[src/rtl/pushbutton_conditioner.sv]
// Synchronises, debounces and edge-detects active-low board pushbuttons into press pulses.
// Optional auto-repeat while held is enabled by defining PUSHBUTTON_AUTO_REPEAT_EN.
module pushbutton_conditioner #(
    parameter int unsigned NUM_BTN    = 3,
    parameter int unsigned DB_CYCLES  = 1000000,
    parameter int unsigned RPT_DELAY  = 25000000,
    parameter int unsigned RPT_PERIOD = 10000000
) (
    input  logic               clk,
    input  logic               rst,
    input  logic [NUM_BTN-1:0] btn_raw,
    output logic [NUM_BTN-1:0] btn_pulse,
    output logic [NUM_BTN-1:0] btn_level
);

    localparam int unsigned DbW = $clog2(DB_CYCLES);
    localparam logic [DbW-1:0] DbMax = DbW'(DB_CYCLES - 1);

    if (DB_CYCLES < 2) begin : g_bad_db
        $error("DB_CYCLES must be >= 2");
    end
    if (RPT_DELAY < 1 || RPT_PERIOD < 1) begin : g_bad_rpt
        $error("RPT_DELAY and RPT_PERIOD must be >= 1");
    end

    logic [NUM_BTN-1:0] meta_q, meta_d;
    logic [NUM_BTN-1:0] sync_q, sync_d;
    logic [NUM_BTN-1:0] level_q, level_d;
    logic [NUM_BTN-1:0] level_prev_q, level_prev_d;
    logic [NUM_BTN-1:0] pulse_q, pulse_d;
    logic [DbW-1:0]     db_cnt_q [NUM_BTN];
    logic [DbW-1:0]     db_cnt_d [NUM_BTN];
    logic [NUM_BTN-1:0] pressed;
    logic [NUM_BTN-1:0] rise;
    logic [NUM_BTN-1:0] rpt_fire;

    always_comb begin
        meta_d       = btn_raw;
        sync_d       = meta_q;
        pressed      = ~sync_q;
        level_d      = level_q;
        level_prev_d = level_q;
        rise         = level_q & ~level_prev_q;
        for (int i = 0; i < NUM_BTN; i++) begin
            db_cnt_d[i] = '0;
            if (pressed[i] != level_q[i]) begin
                if (db_cnt_q[i] == DbMax) begin
                    level_d[i] = ~level_q[i];
                end else begin
                    db_cnt_d[i] = db_cnt_q[i] + 1'b1;
                end
            end
        end
        pulse_d = rise | rpt_fire;
    end

    always_ff @(posedge clk) begin
        if (!rst) begin
            meta_q       <= '1;
            sync_q       <= '1;
            level_q      <= '0;
            level_prev_q <= '0;
            pulse_q      <= '0;
            for (int i = 0; i < NUM_BTN; i++) begin
                db_cnt_q[i] <= '0;
            end
        end else begin
            meta_q       <= meta_d;
            sync_q       <= sync_d;
            level_q      <= level_d;
            level_prev_q <= level_prev_d;
            pulse_q      <= pulse_d;
            for (int i = 0; i < NUM_BTN; i++) begin
                db_cnt_q[i] <= db_cnt_d[i];
            end
        end
    end

`ifdef PUSHBUTTON_AUTO_REPEAT_EN
    localparam int unsigned RptMax = (RPT_DELAY > RPT_PERIOD) ? RPT_DELAY : RPT_PERIOD;
    localparam int unsigned RptW   = (RptMax > 2) ? $clog2(RptMax) : 1;
    localparam logic [RptW-1:0] DelayMax  = RptW'(RPT_DELAY - 1);
    localparam logic [RptW-1:0] PeriodMax = RptW'(RPT_PERIOD - 1);

    typedef enum logic [1:0] {StIdle, StHold, StRepeat} rpt_state_e;

    rpt_state_e      rpt_state_q [NUM_BTN];
    rpt_state_e      rpt_state_d [NUM_BTN];
    logic [RptW-1:0] rpt_cnt_q   [NUM_BTN];
    logic [RptW-1:0] rpt_cnt_d   [NUM_BTN];

    // Entry on the same rise that produces the press pulse, so the first repeat lags it.
    always_comb begin
        rpt_fire = '0;
        for (int i = 0; i < NUM_BTN; i++) begin
            rpt_state_d[i] = rpt_state_q[i];
            rpt_cnt_d[i]   = rpt_cnt_q[i];
            unique case (rpt_state_q[i])
                StIdle: begin
                    if (rise[i]) begin
                        rpt_state_d[i] = StHold;
                        rpt_cnt_d[i]   = '0;
                    end
                end
                StHold, StRepeat: begin
                    if (!level_q[i]) begin
                        rpt_state_d[i] = StIdle;
                        rpt_cnt_d[i]   = '0;
                    end else if (rpt_cnt_q[i] ==
                                 ((rpt_state_q[i] == StHold) ? DelayMax : PeriodMax)) begin
                        rpt_fire[i]    = 1'b1;
                        rpt_state_d[i] = StRepeat;
                        rpt_cnt_d[i]   = '0;
                    end else begin
                        rpt_cnt_d[i] = rpt_cnt_q[i] + 1'b1;
                    end
                end
                default: begin
                    rpt_state_d[i] = StIdle;
                    rpt_cnt_d[i]   = '0;
                end
            endcase
        end
    end

    always_ff @(posedge clk) begin
        for (int i = 0; i < NUM_BTN; i++) begin
            if (!rst) begin
                rpt_state_q[i] <= StIdle;
                rpt_cnt_q[i]   <= '0;
            end else begin
                rpt_state_q[i] <= rpt_state_d[i];
                rpt_cnt_q[i]   <= rpt_cnt_d[i];
            end
        end
    end
`else
    assign rpt_fire = '0;
`endif

    assign btn_level = level_q;
    assign btn_pulse = pulse_q;

endmodule

[config.mk]
export PLATFORM = ihp-sg13g2
export DESIGN_NAME = pushbutton_conditioner
export DESIGN_NICKNAME = d
export VERILOG_FILES = /design/src/rtl/pushbutton_conditioner.sv
export SDC_FILE = /design/constraint.sdc
export NUM_CORES = 1
export LEC_CHECK = 0
export ABC_AREA = 1
export BUFFER_PORTS_ARGS = -buffer_cell sg13g2_buf_2
export CAP_MARGIN = 10
export CORE_UTILIZATION = 54
export DETAILED_ROUTE_END_ITERATION = 6
export PLACE_DENSITY = 0.74
export SYNTH_ARGS = -nofsm -noshare
export SYNTH_HDL_FRONTEND = slang
export SYNTH_SLANG_ARGS = --single-unit
[constraint.sdc]
create_clock -name clk -period 1.45 [get_ports clk]
set_input_delay 0.145 -clock clk [delete_from_list [all_inputs] [get_ports clk]]
set_output_delay 0.145 -clock clk [all_outputs]
set_load 0.02 [all_outputs]
==> results of run 1 <==
-- cell usage in the layout (no fill, tap or decap) --
cell type and instances:
buf_2 19, xor2_1 4, nand4_1 6, a21o_1 1, buf_8 18, nor4_1 3, nor3_1 43, or3_1 1
and2_1 6, tiehi 75, nor2_2 6, dlygate4sd3_1 6, nor2_1 68, inv_1 52, nor4_2 3, nand2_1 16
nand2_2 14, nor3_2 14, a21oi_1 4, nand3_1 10, dfrbpq_2 9, nor2b_2 5, or4_1 1, nand2b_1 9
inv_2 7, xnor2_1 1, dfrbpq_1 66, a21oi_2 1, buf_4 2, nor2b_1 5, buf_1 70, nand2b_2 2
o21ai_1 6
-- cells by family after synthesis --
group / synth area share [%]
buffers and inverters: 5.313
flip-flops: 60.45
AO/OA/AOI/OAI: 1.851
XOR/XNOR: 1.194
AND/OR/NAND/NOR: 31.07
other: 0.1194
-- critical path, cell delays in order, from the launching register on --
cell	delay, ns
dfrbpq_2	0.20
nand2_2	0.06
nor3_2	0.08
nand4_1	0.14
nor3_2	0.12
nand3_1	0.16
nor3_2	0.11
nand3_1	0.11
buf_1	0.11
nor3_2	0.13
nand2_2	0.08
nand2b_2	0.03
nor2b_2	0.09
-- routing by layer --
metal / routed length (µm) / vias up / share of wire [%]
Metal5: 0 / - / 0
Metal3: 3432 / 35 / 39
Metal4: 179 / 0 / 2.0
Metal2: 5281 / 1138 / 59
Metal1: - / 1512 / -
-- power breakdown --
| group | internal, mW | switching (mW) |
|---|---|---|
| Combinational | 0.0222 | 0.0412 |
| Clock | 0.910 | 0.559 |
| Sequential | 2.79 | 0.00263 |
| Total | 3.73 | 0.602 |
-- flip-flops by register name (all words and copies together), names as in the netlist --
register      cells
btn_level         3
btn_pulse         3
db_cnt_q         60
level_prev_q      3
meta_q            3
sync_q            3
-- worst max path at each step --
stage / depth (start not counted) / endpoint / slack (ns) / startpoint
4_1_cts: 12 / db_cnt_q[0][17] / -0.03 / db_cnt_q[0][1]
3_5_place_dp: 12 / db_cnt_q[0][59] / -0.05 / db_cnt_q[0][41]
6_report: 12 / db_cnt_q[0][39] / -0.09 / db_cnt_q[0][20]
5_1_grt: 12 / db_cnt_q[0][39] / -0.31 / db_cnt_q[0][21]
2_1_floorplan: 11 / db_cnt_q[0][19] / -0.1 / db_cnt_q[0][1]
3_3_place_gp: 11 / db_cnt_q[0][19] / 0.01 / db_cnt_q[0][1]
-- cell usage after synthesis (2+ instances only) --
cell type	n
a21oi_1	5
and2_1	6
buf_1	4
dfrbpq_1	75
inv_1	54
nand2_1	23
nand2_2	7
nand2b_1	9
nand2b_2	2
nand3_1	10
nand4_1	6
nor2_1	69
nor2_2	5
nor2b_1	7
nor2b_2	3
nor3_1	49
nor3_2	8
nor4_1	6
o21ai_1	6
xor2_1	4
-- final cells by class --
type	instances	area, µm²
flip-flops and latches	75	3690
fillers	475	2785
tie cells	75	544.3
clock buffers	26	457.2
multi-input cells	229	2192
inverters	54	306.6
repair buffers	89	774.7
clock inverters	5	27.22
-- stage by stage --
stage               setup TNS, ns  cells  area, µm²
floorplan                 -0.4363    437       6641
global placement                0    480       6996
detailed placement        -0.1672    480       6996
CTS                      -0.05974    540       7786
global route               -2.948    553       7992
finish                    -0.3766    553       7992
-- repair_timing --
action | in CTS | in global routing
gates resized for setup | 13 | 26
endpoints found under the setup margin | 15 | 42
hold endpoints to repair | 4 | 0
pin swaps | 11 | 12
setup buffers | 23 | 36
hold buffers | 6 | 0
==> impl_metrics.ini, run 1 <==
[outcome]
status = finished with violations
violations = max-fanout violations, negative setup slack

[timing]
drv_fanout = 1
hold_viol_final = 0
min_period_ns = 1.538
skew_ns = 0.005958
worst_pin_slew_ns = 0.2010
max_freq_mhz = 650.3
timing.final.ws_setup_ns = -0.08768
rsz0062_at_grt = true
period_share_pct = 106.0
timing.hold.ws_ns = 0.2335
slew_headroom_pct = 91.98
finalMaxSlewViolations = 0
setup_viol = 8

[power_and_ir_drop]
finalPower_mw = 4.329
p_per_area_mw_per_mm2 = 541.6
p_leak_nw = 217.4
vdd.ir_drop.worst_uv = 3766

[global_route]
top_usage_layer = Metal2
grt_pass1_vias = 2691
grt_pass1_wl_mm = 14.87
antenna_found_initial = 0
track_usage_pct = 6.619
metal4_usage_pct = 0.04683
grt_overflow = 0
grt_max_degree = 17
use_metal3_pct = 9.810
metal2_usage_pct = 17.54

[placement]
place_ws_ns = -0.04751
io_buffers = 10
gp_congestion = 0.4776
dpl.hpwl_mm = 6.031

[logic_synthesis]
ys_ff_latch = 75
syn_inst = 363
yosys_warnings = 2
seq_area_frac_synth_pct = 60.45
synthDistinctLibCells = 25
yosysTopAreaCellShare_pct = 60.45
yosys-top-cells-area = dfrbpq_1 60%, nor2_1 8.2%, nor3_1 7.3%
syn_area_mm2 = 0.006078
synth_top_area_cell = dfrbpq_1
syn_area_per_cell_um2 = 16.74
synthFlopType = dfrbpq_1

[floorplanning]
placementRows = 27
dieArea_mm2 = 0.01991
fp.dieH_um = 141.1
die-width_um = 141.1
tapCellCount = 0
core-area_mm2 = 0.01078
initial_utilization_pct = 56.40
ios = 11

[detailed_routing]
drc = 0
wirelength_mm = 8.892
drt_iter0_drc = 178
drt-wirelength-per-cell_um = 16.08
vias_per_cell = 4.855
ant_nets = 0
drt_pass1_iterations = 4
vias = 2685

[setup_path]
path_max_fanout = 4
critical_path_required_ns = 1.66
r2r_cells = 12
r2r_setup_slack_ns = -0.09
r2r_start = db_cnt_q[0][20]
endpoint_kind = register
r2r-end = db_cnt_q[0][39]
path_class = register to register
worstSetupStartpointType = register
cp.arrival_ns = 1.75

[min_path]
hold_path.class = register to register
min_from = level_prev_q[2]
hold_path_end = btn_pulse[2]
whs_path_depth = 1

[clock_tree]
cts_root_buf = buf_4
clk_latency_ns = 0.33
cts_max_level = 4
cts.sinks = 75
clkSlewWorstSetupHoldPaths_ns = 0.03
tritoncts = built
cts-buffers-inserted = 17
cts.path.max_buffers = 2

[final_layout]
post-route-util_pct = 74.16
nets = 546
diodes = 0
drive_above_1_share_pct = 18.08
syn_to_final_growth_pct = 31.49

[flow_run]
drv_cap = 0
(Power assumes the default switching activity.)
==> run 2: changes to the inputs <==
==> constraint.sdc (replaced) <==
create_clock -name clk -period 1.4 [get_ports clk]
set_input_delay 0.14 -clock clk [delete_from_list [all_inputs] [get_ports clk]]
set_output_delay 0.14 -clock clk [all_outputs]
set_load 0.02 [all_outputs]
==> impl_metrics.ini, run 2 (synthesized netlist as in run 1, its figures left out) <==
[setup_path]
r2r_start = db_cnt_q[0][21]
path_cells = nand2_2 -> nor3_2 -> nand4_1 -> nor3_2 -> nand3_1 -> nor3_2 -> nand3_1 -> buf_4 -> nor3_2 -> nand2_2 -> nand2b_2 -> nor2b_2
endpoint_kind = register
cp.arrival_ns = 1.75
startpoint = db_cnt_q[0][21]
cp_slowest_stage_delay_ns = 0.19
worstSetupStartpointType = register
crit_path_frequent_cell = nor3_2
path_max_fanout = 4
slowest_stage = dfrbpq_2
critical_path_required_ns = 1.62
path_class = register to register

[clock_tree]
cts.path.max_buffers = 2
cts.sinks = 75
tritoncts = built
cts-buffers-inserted = 17
cts_max_level = 4
cts_root_buf = buf_4
clk_latency_ns = 0.34
clkSlewWorstSetupHoldPaths_ns = 0.04

[detailed_routing]
routed.top_layer = Metal4
drt_pass1_iterations = 4
routed-wl-metal4_um = 280
drt_iter0_drc = 174
vias = 2780
wl_metal2_mm = 5.636
vias_per_cell = 4.801
wl_metal3_mm = 3.649
wirelength_mm = 9.566
drt-wirelength-per-cell_um = 16.52
drc = 0
ant_nets = 0

[final_layout]
final_common_cell = buf_1
postLayoutCellArea_mm2 = 0.008281
regMostFlops = db_cnt_q
syn_to_final_growth_pct = 36.24
largest_reg_flops = 60
diodes = 0
mostFrequentLayoutCells = 91 x buf_1, 75 x tiehi, 68 x dfrbpq_1
drive_above_1_share_pct = 20.55
nets = 572

[global_route]
grt_pass1_vias = 2666
antenna_found_initial = 0
grt_pass1_wl_mm = 14.98
track_usage_pct = 6.787
grt_max_degree = 17
grt_overflow = 0

[outcome]
status = finished with violations
violations = max-fanout violations, negative setup slack

[min_path]
min_from = rst
hold_path.class = input pin to register

[floorplanning]
tapCellCount = 0
die-width_um = 141.1
dieArea_mm2 = 0.01991
core-area_mm2 = 0.01078
initial_utilization_pct = 56.40
fp.dieH_um = 141.1
ios = 11
placementRows = 27

[flow_run]
drv_cap = 0

[timing]
drv_fanout = 1
period_share_pct = 109.4
hold_viol_final = 0
slew_headroom_pct = 92.24
max_freq_mhz = 653.2
timing.final.ws_setup_ns = -0.1310
finalMaxSlewViolations = 0
skew_ns = 0.005162
setup_viol = 12
worst_pin_slew_ns = 0.1946
rsz0062_at_grt = true
min_period_ns = 1.531

[power_and_ir_drop]
vdd.ir_drop.worst_uv = 7942
finalPower_mw = 4.485
p_leak_nw = 204.7
p_per_area_mw_per_mm2 = 541.7

[placement]
gp_congestion = 0.4847
io_buffers = 10
place_ws_ns = -0.08522
dpl.hpwl_mm = 6.331
post_dp_cell_area_mm2 = 0.007125
-- run 2: cell count changes in the layout (fill, tap and decap cells not counted), moves of 2 or more --
cell / previous run / this run
nor3_2: 14 / 24
dfrbpq_1: 66 / 68
nor3_1: 43 / 33
dfrbpq_2: 9 / 7
nor2_1: 68 / 64
buf_4: 2 / 4
inv_1: 52 / 50
nor2_2: 6 / 10
buf_1: 70 / 91
buf_2: 19 / 23
-- run 2: metal layers --
metal   global-route usage [%]  vias to the layer above
Metal1                       -                     1570
Metal2                   18.29                     1162
Metal3                   9.739                       48
Metal4                  0.1639                        0
Metal5                       0                        -
-- run 2: stage by stage --
| stage | instances | utilization [%] | setup TNS [ns] | hold WS, ns |
|---|---|---|---|---|
| 6_report | 579 | 76.84 | -0.7895 | 0.08194 |
| 5_1_grt | 579 | 76.84 | -3.475 | 0.08732 |
| 4_1_cts | 564 | 74.14 | -0.3028 | 0.06459 |
| 3_5_place_dp | 498 | 66.11 | -0.4924 | 0.2256 |
| 3_3_place_gp | 498 | 66.11 | -0.01960 | 0.2226 |
| 2_1_floorplan | 437 | - | -0.8438 | 0.2191 |
-- run 2: worst max-delay path, delay by kind of cell (launching register included) --
family | cells | cell delay (ns)
buffers and inverters | 1 | 0.10
DFF | 1 | 0.19
and+or+nand+nor | 11 | 1.12
-- run 2: area by class of cell --
type                       count  area, µm²
clock inverter                 5      27.22
inverter                      54      321.1
timing repair buffer         115      968.9
multi-input combinational    229       2275
sequential                    75       3687
fill                         444       2497
tie                           75      544.3
clock buffer                  26      457.2
-- run 2: final timing paths --
check | slack [ns] | cells after the start | endpoint
max | -0.13 | 12 | db_cnt_q[0][39]
min | 0.08 | 3 | btn_level[0]
max reg2reg | -0.13 | 12 | db_cnt_q[0][39]
min reg2reg | 0.23 | 1 | btn_pulse[0]
-- run 2: power by group --
| group | internal, mW | switching (mW) | total (mW) |
|---|---|---|---|
| Combinational | 0.0235 | 0.0433 | 0.0668 |
| Clock | 0.944 | 0.579 | 1.52 |
| Sequential | 2.89 | 0.00281 | 2.90 |
| Total | 3.86 | 0.625 | 4.49 |
-- run 2: repair_timing --
item,in CTS,in global routing
resized for setup,15,42
pin swaps,15,19
setup endpoints to repair,14,57
setup buffers,29,54
hold buffers,6,0
hold endpoints to repair,3,0
==> run 3: changes to the inputs <==
--- a/config.mk
+++ b/config.mk
@@ -8,9 +8,10 @@
 export ABC_AREA = 1
 export BUFFER_PORTS_ARGS = -buffer_cell sg13g2_buf_2
 export CAP_MARGIN = 10
-export CORE_UTILIZATION = 54
+export CORE_UTILIZATION = 56
+export CTS_BUF_LIST = sg13g2_buf_2 sg13g2_buf_4 sg13g2_buf_8
 export DETAILED_ROUTE_END_ITERATION = 6
-export PLACE_DENSITY = 0.74
+export PLACE_DENSITY = 0.77
 export SYNTH_ARGS = -nofsm -noshare
 export SYNTH_HDL_FRONTEND = slang
 export SYNTH_SLANG_ARGS = --single-unit
==> constraint.sdc (replaced) <==
create_clock -name clk -period 1.4 [get_ports clk]
set_input_delay 0.42 -clock clk [delete_from_list [all_inputs] [get_ports clk]]
set_output_delay 0.42 -clock clk [all_outputs]
set_load 0.02 [all_outputs]
==> impl_metrics.ini, run 3 (synthesized netlist as in run 1, its figures left out) <==
[outcome]
status = finished with violations
violations = max-fanout violations, negative setup slack

[setup_path]
path_cells = inv_2 -> nor3_2 -> nand4_1 -> nor3_2 -> nand3_1 -> nor3_2 -> nand3_1 -> nor3_2 -> nand2_2 -> buf_1 -> nor2b_1
cp_top_family = simple AND/OR/NAND/NOR gates
worstSetupPathDepth = 11
r2r_cells = 11
path_class = register to register
worstSetupStartpointType = register
crit_path_frequent_cell = nor3_2
cp.arrival_ns = 1.73
slowest_stage = dfrbpq_2
cp_slowest_stage_delay_ns = 0.19
crit_buf_inv = 2
critical_path_required_ns = 1.62
endpoint_kind = register
path_max_fanout = 4

[detailed_routing]
ant_nets = 0
vias = 2810
drc = 0
drt_pass1_iterations = 4
drt_iter0_drc = 196
wirelength_mm = 9.491
vias_per_cell = 4.862
drt-wirelength-per-cell_um = 16.42

[timing]
drv_fanout = 1
period_share_pct = 108.0
timing.hold.ws_ns = 0.2309
rsz0062_at_grt = true
finalMaxSlewViolations = 0
setup_viol = 10
skew_ns = 0.006384
slew_headroom_pct = 92.39
hold_viol_final = 0
timing.final.ws_setup_ns = -0.1122
min_period_ns = 1.512
max_freq_mhz = 661.3
setup_tns_ns = -0.6536
worst_pin_slew_ns = 0.1908

[floorplanning]
tapCellCount = 0
ios = 11
dieArea_mm2 = 0.01937
core-area_mm2 = 0.01058
initial_utilization_pct = 57.44
fp.dieH_um = 139.2
die-width_um = 139.2
placementRows = 27

[global_route]
grt_overflow = 0
grt_max_degree = 17
grt_pass1_vias = 2792
grt_pass1_wl_mm = 14.98
antenna_found_initial = 0
track_usage_pct = 6.718

[final_layout]
syn_to_final_growth_pct = 34.99
final_common_cell = buf_1
diodes = 0
drive_above_1_share_pct = 22.66
fillers = 427
largest_reg_flops = 60
multi_input_area_mm2 = 0.002261
post-route-util_pct = 77.54
instances_no_fill = 578
regMostFlops = db_cnt_q
nets = 570
regArea_mm2 = 0.003690
mostFrequentLayoutCells = 88 x buf_1, 75 x tiehi, 66 x nor2_1, 66 x dfrbpq_1, 48 x inv_1

[clock_tree]
tritoncts = built
cts.path.max_buffers = 2
hold_buffers = 0
cts-buffers-inserted = 17
cts_root_buf = buf_4
cts_max_level = 4
clkSlewWorstSetupHoldPaths_ns = 0.03
clk_latency_ns = 0.33
cts.sinks = 75

[placement]
io_buffers = 10
dp_cells = 495
dpl.hpwl_mm = 6.148
gp_congestion = 0.4840
place_ws_ns = -0.1383

[power_and_ir_drop]
p_per_area_mw_per_mm2 = 553.9
p_leak_nw = 197.9
vdd.ir_drop.worst_uv = 4917

[min_path]
hold_path.class = register to register
whs_path_depth = 1

[flow_run]
drv_cap = 0
## run 3: final timing paths
| check | start | end | slack, ns |
|---|---|---|---|
| setup / recovery | db_cnt_q[0][22] | db_cnt_q[0][38] | -0.11 |
| hold reg to reg | level_prev_q[2] | btn_pulse[2] | 0.23 |
| setup reg to reg | db_cnt_q[0][22] | db_cnt_q[0][38] | -0.11 |
| hold / removal | level_prev_q[2] | btn_pulse[2] | 0.23 |
## run 3: final cells by class
cell class / instances / area share, %
Sequential cell: 75 / 44.98
Multi-Input combinational cell: 229 / 27.55
Timing Repair Buffer: 113 / 10.79
Tie cell: 75 / 6.634
Clock buffer: 27 / 5.882
Inverter: 54 / 3.826
Clock inverter: 5 / 0.3317
## run 3: metrics by stage
| stage | power, mW | cell area [µm²] |
|---|---|---|
| detailed placement | 2.975 | 7102 |
| finish | 4.545 | 8205 |
| CTS | 4.566 | 7853 |
| global placement | 2.973 | 7102 |
| floorplan | 2.961 | 6655 |
| global route | 4.688 | 8205 |
## run 3: power breakdown
group | internal, mW | switching, mW
registers | 2.89 | 0.00253
logic | 0.0161 | 0.0429
clock network | 1.01 | 0.583
total | 3.92 | 0.629
## run 3: routing by layer
layer | track usage (%) | routed length [µm]
Metal2 | 18.43 | 5555
Metal3 | 9.431 | 3517
Metal4 | 0.1930 | 417
Metal5 | 0 | 0
## run 3: what timing repair did
action,CTS,global route
setup endpoints to repair,12,56
setup buffers,29,57
cloned,0,0
pin swaps,10,19
gates resized for setup,13,47
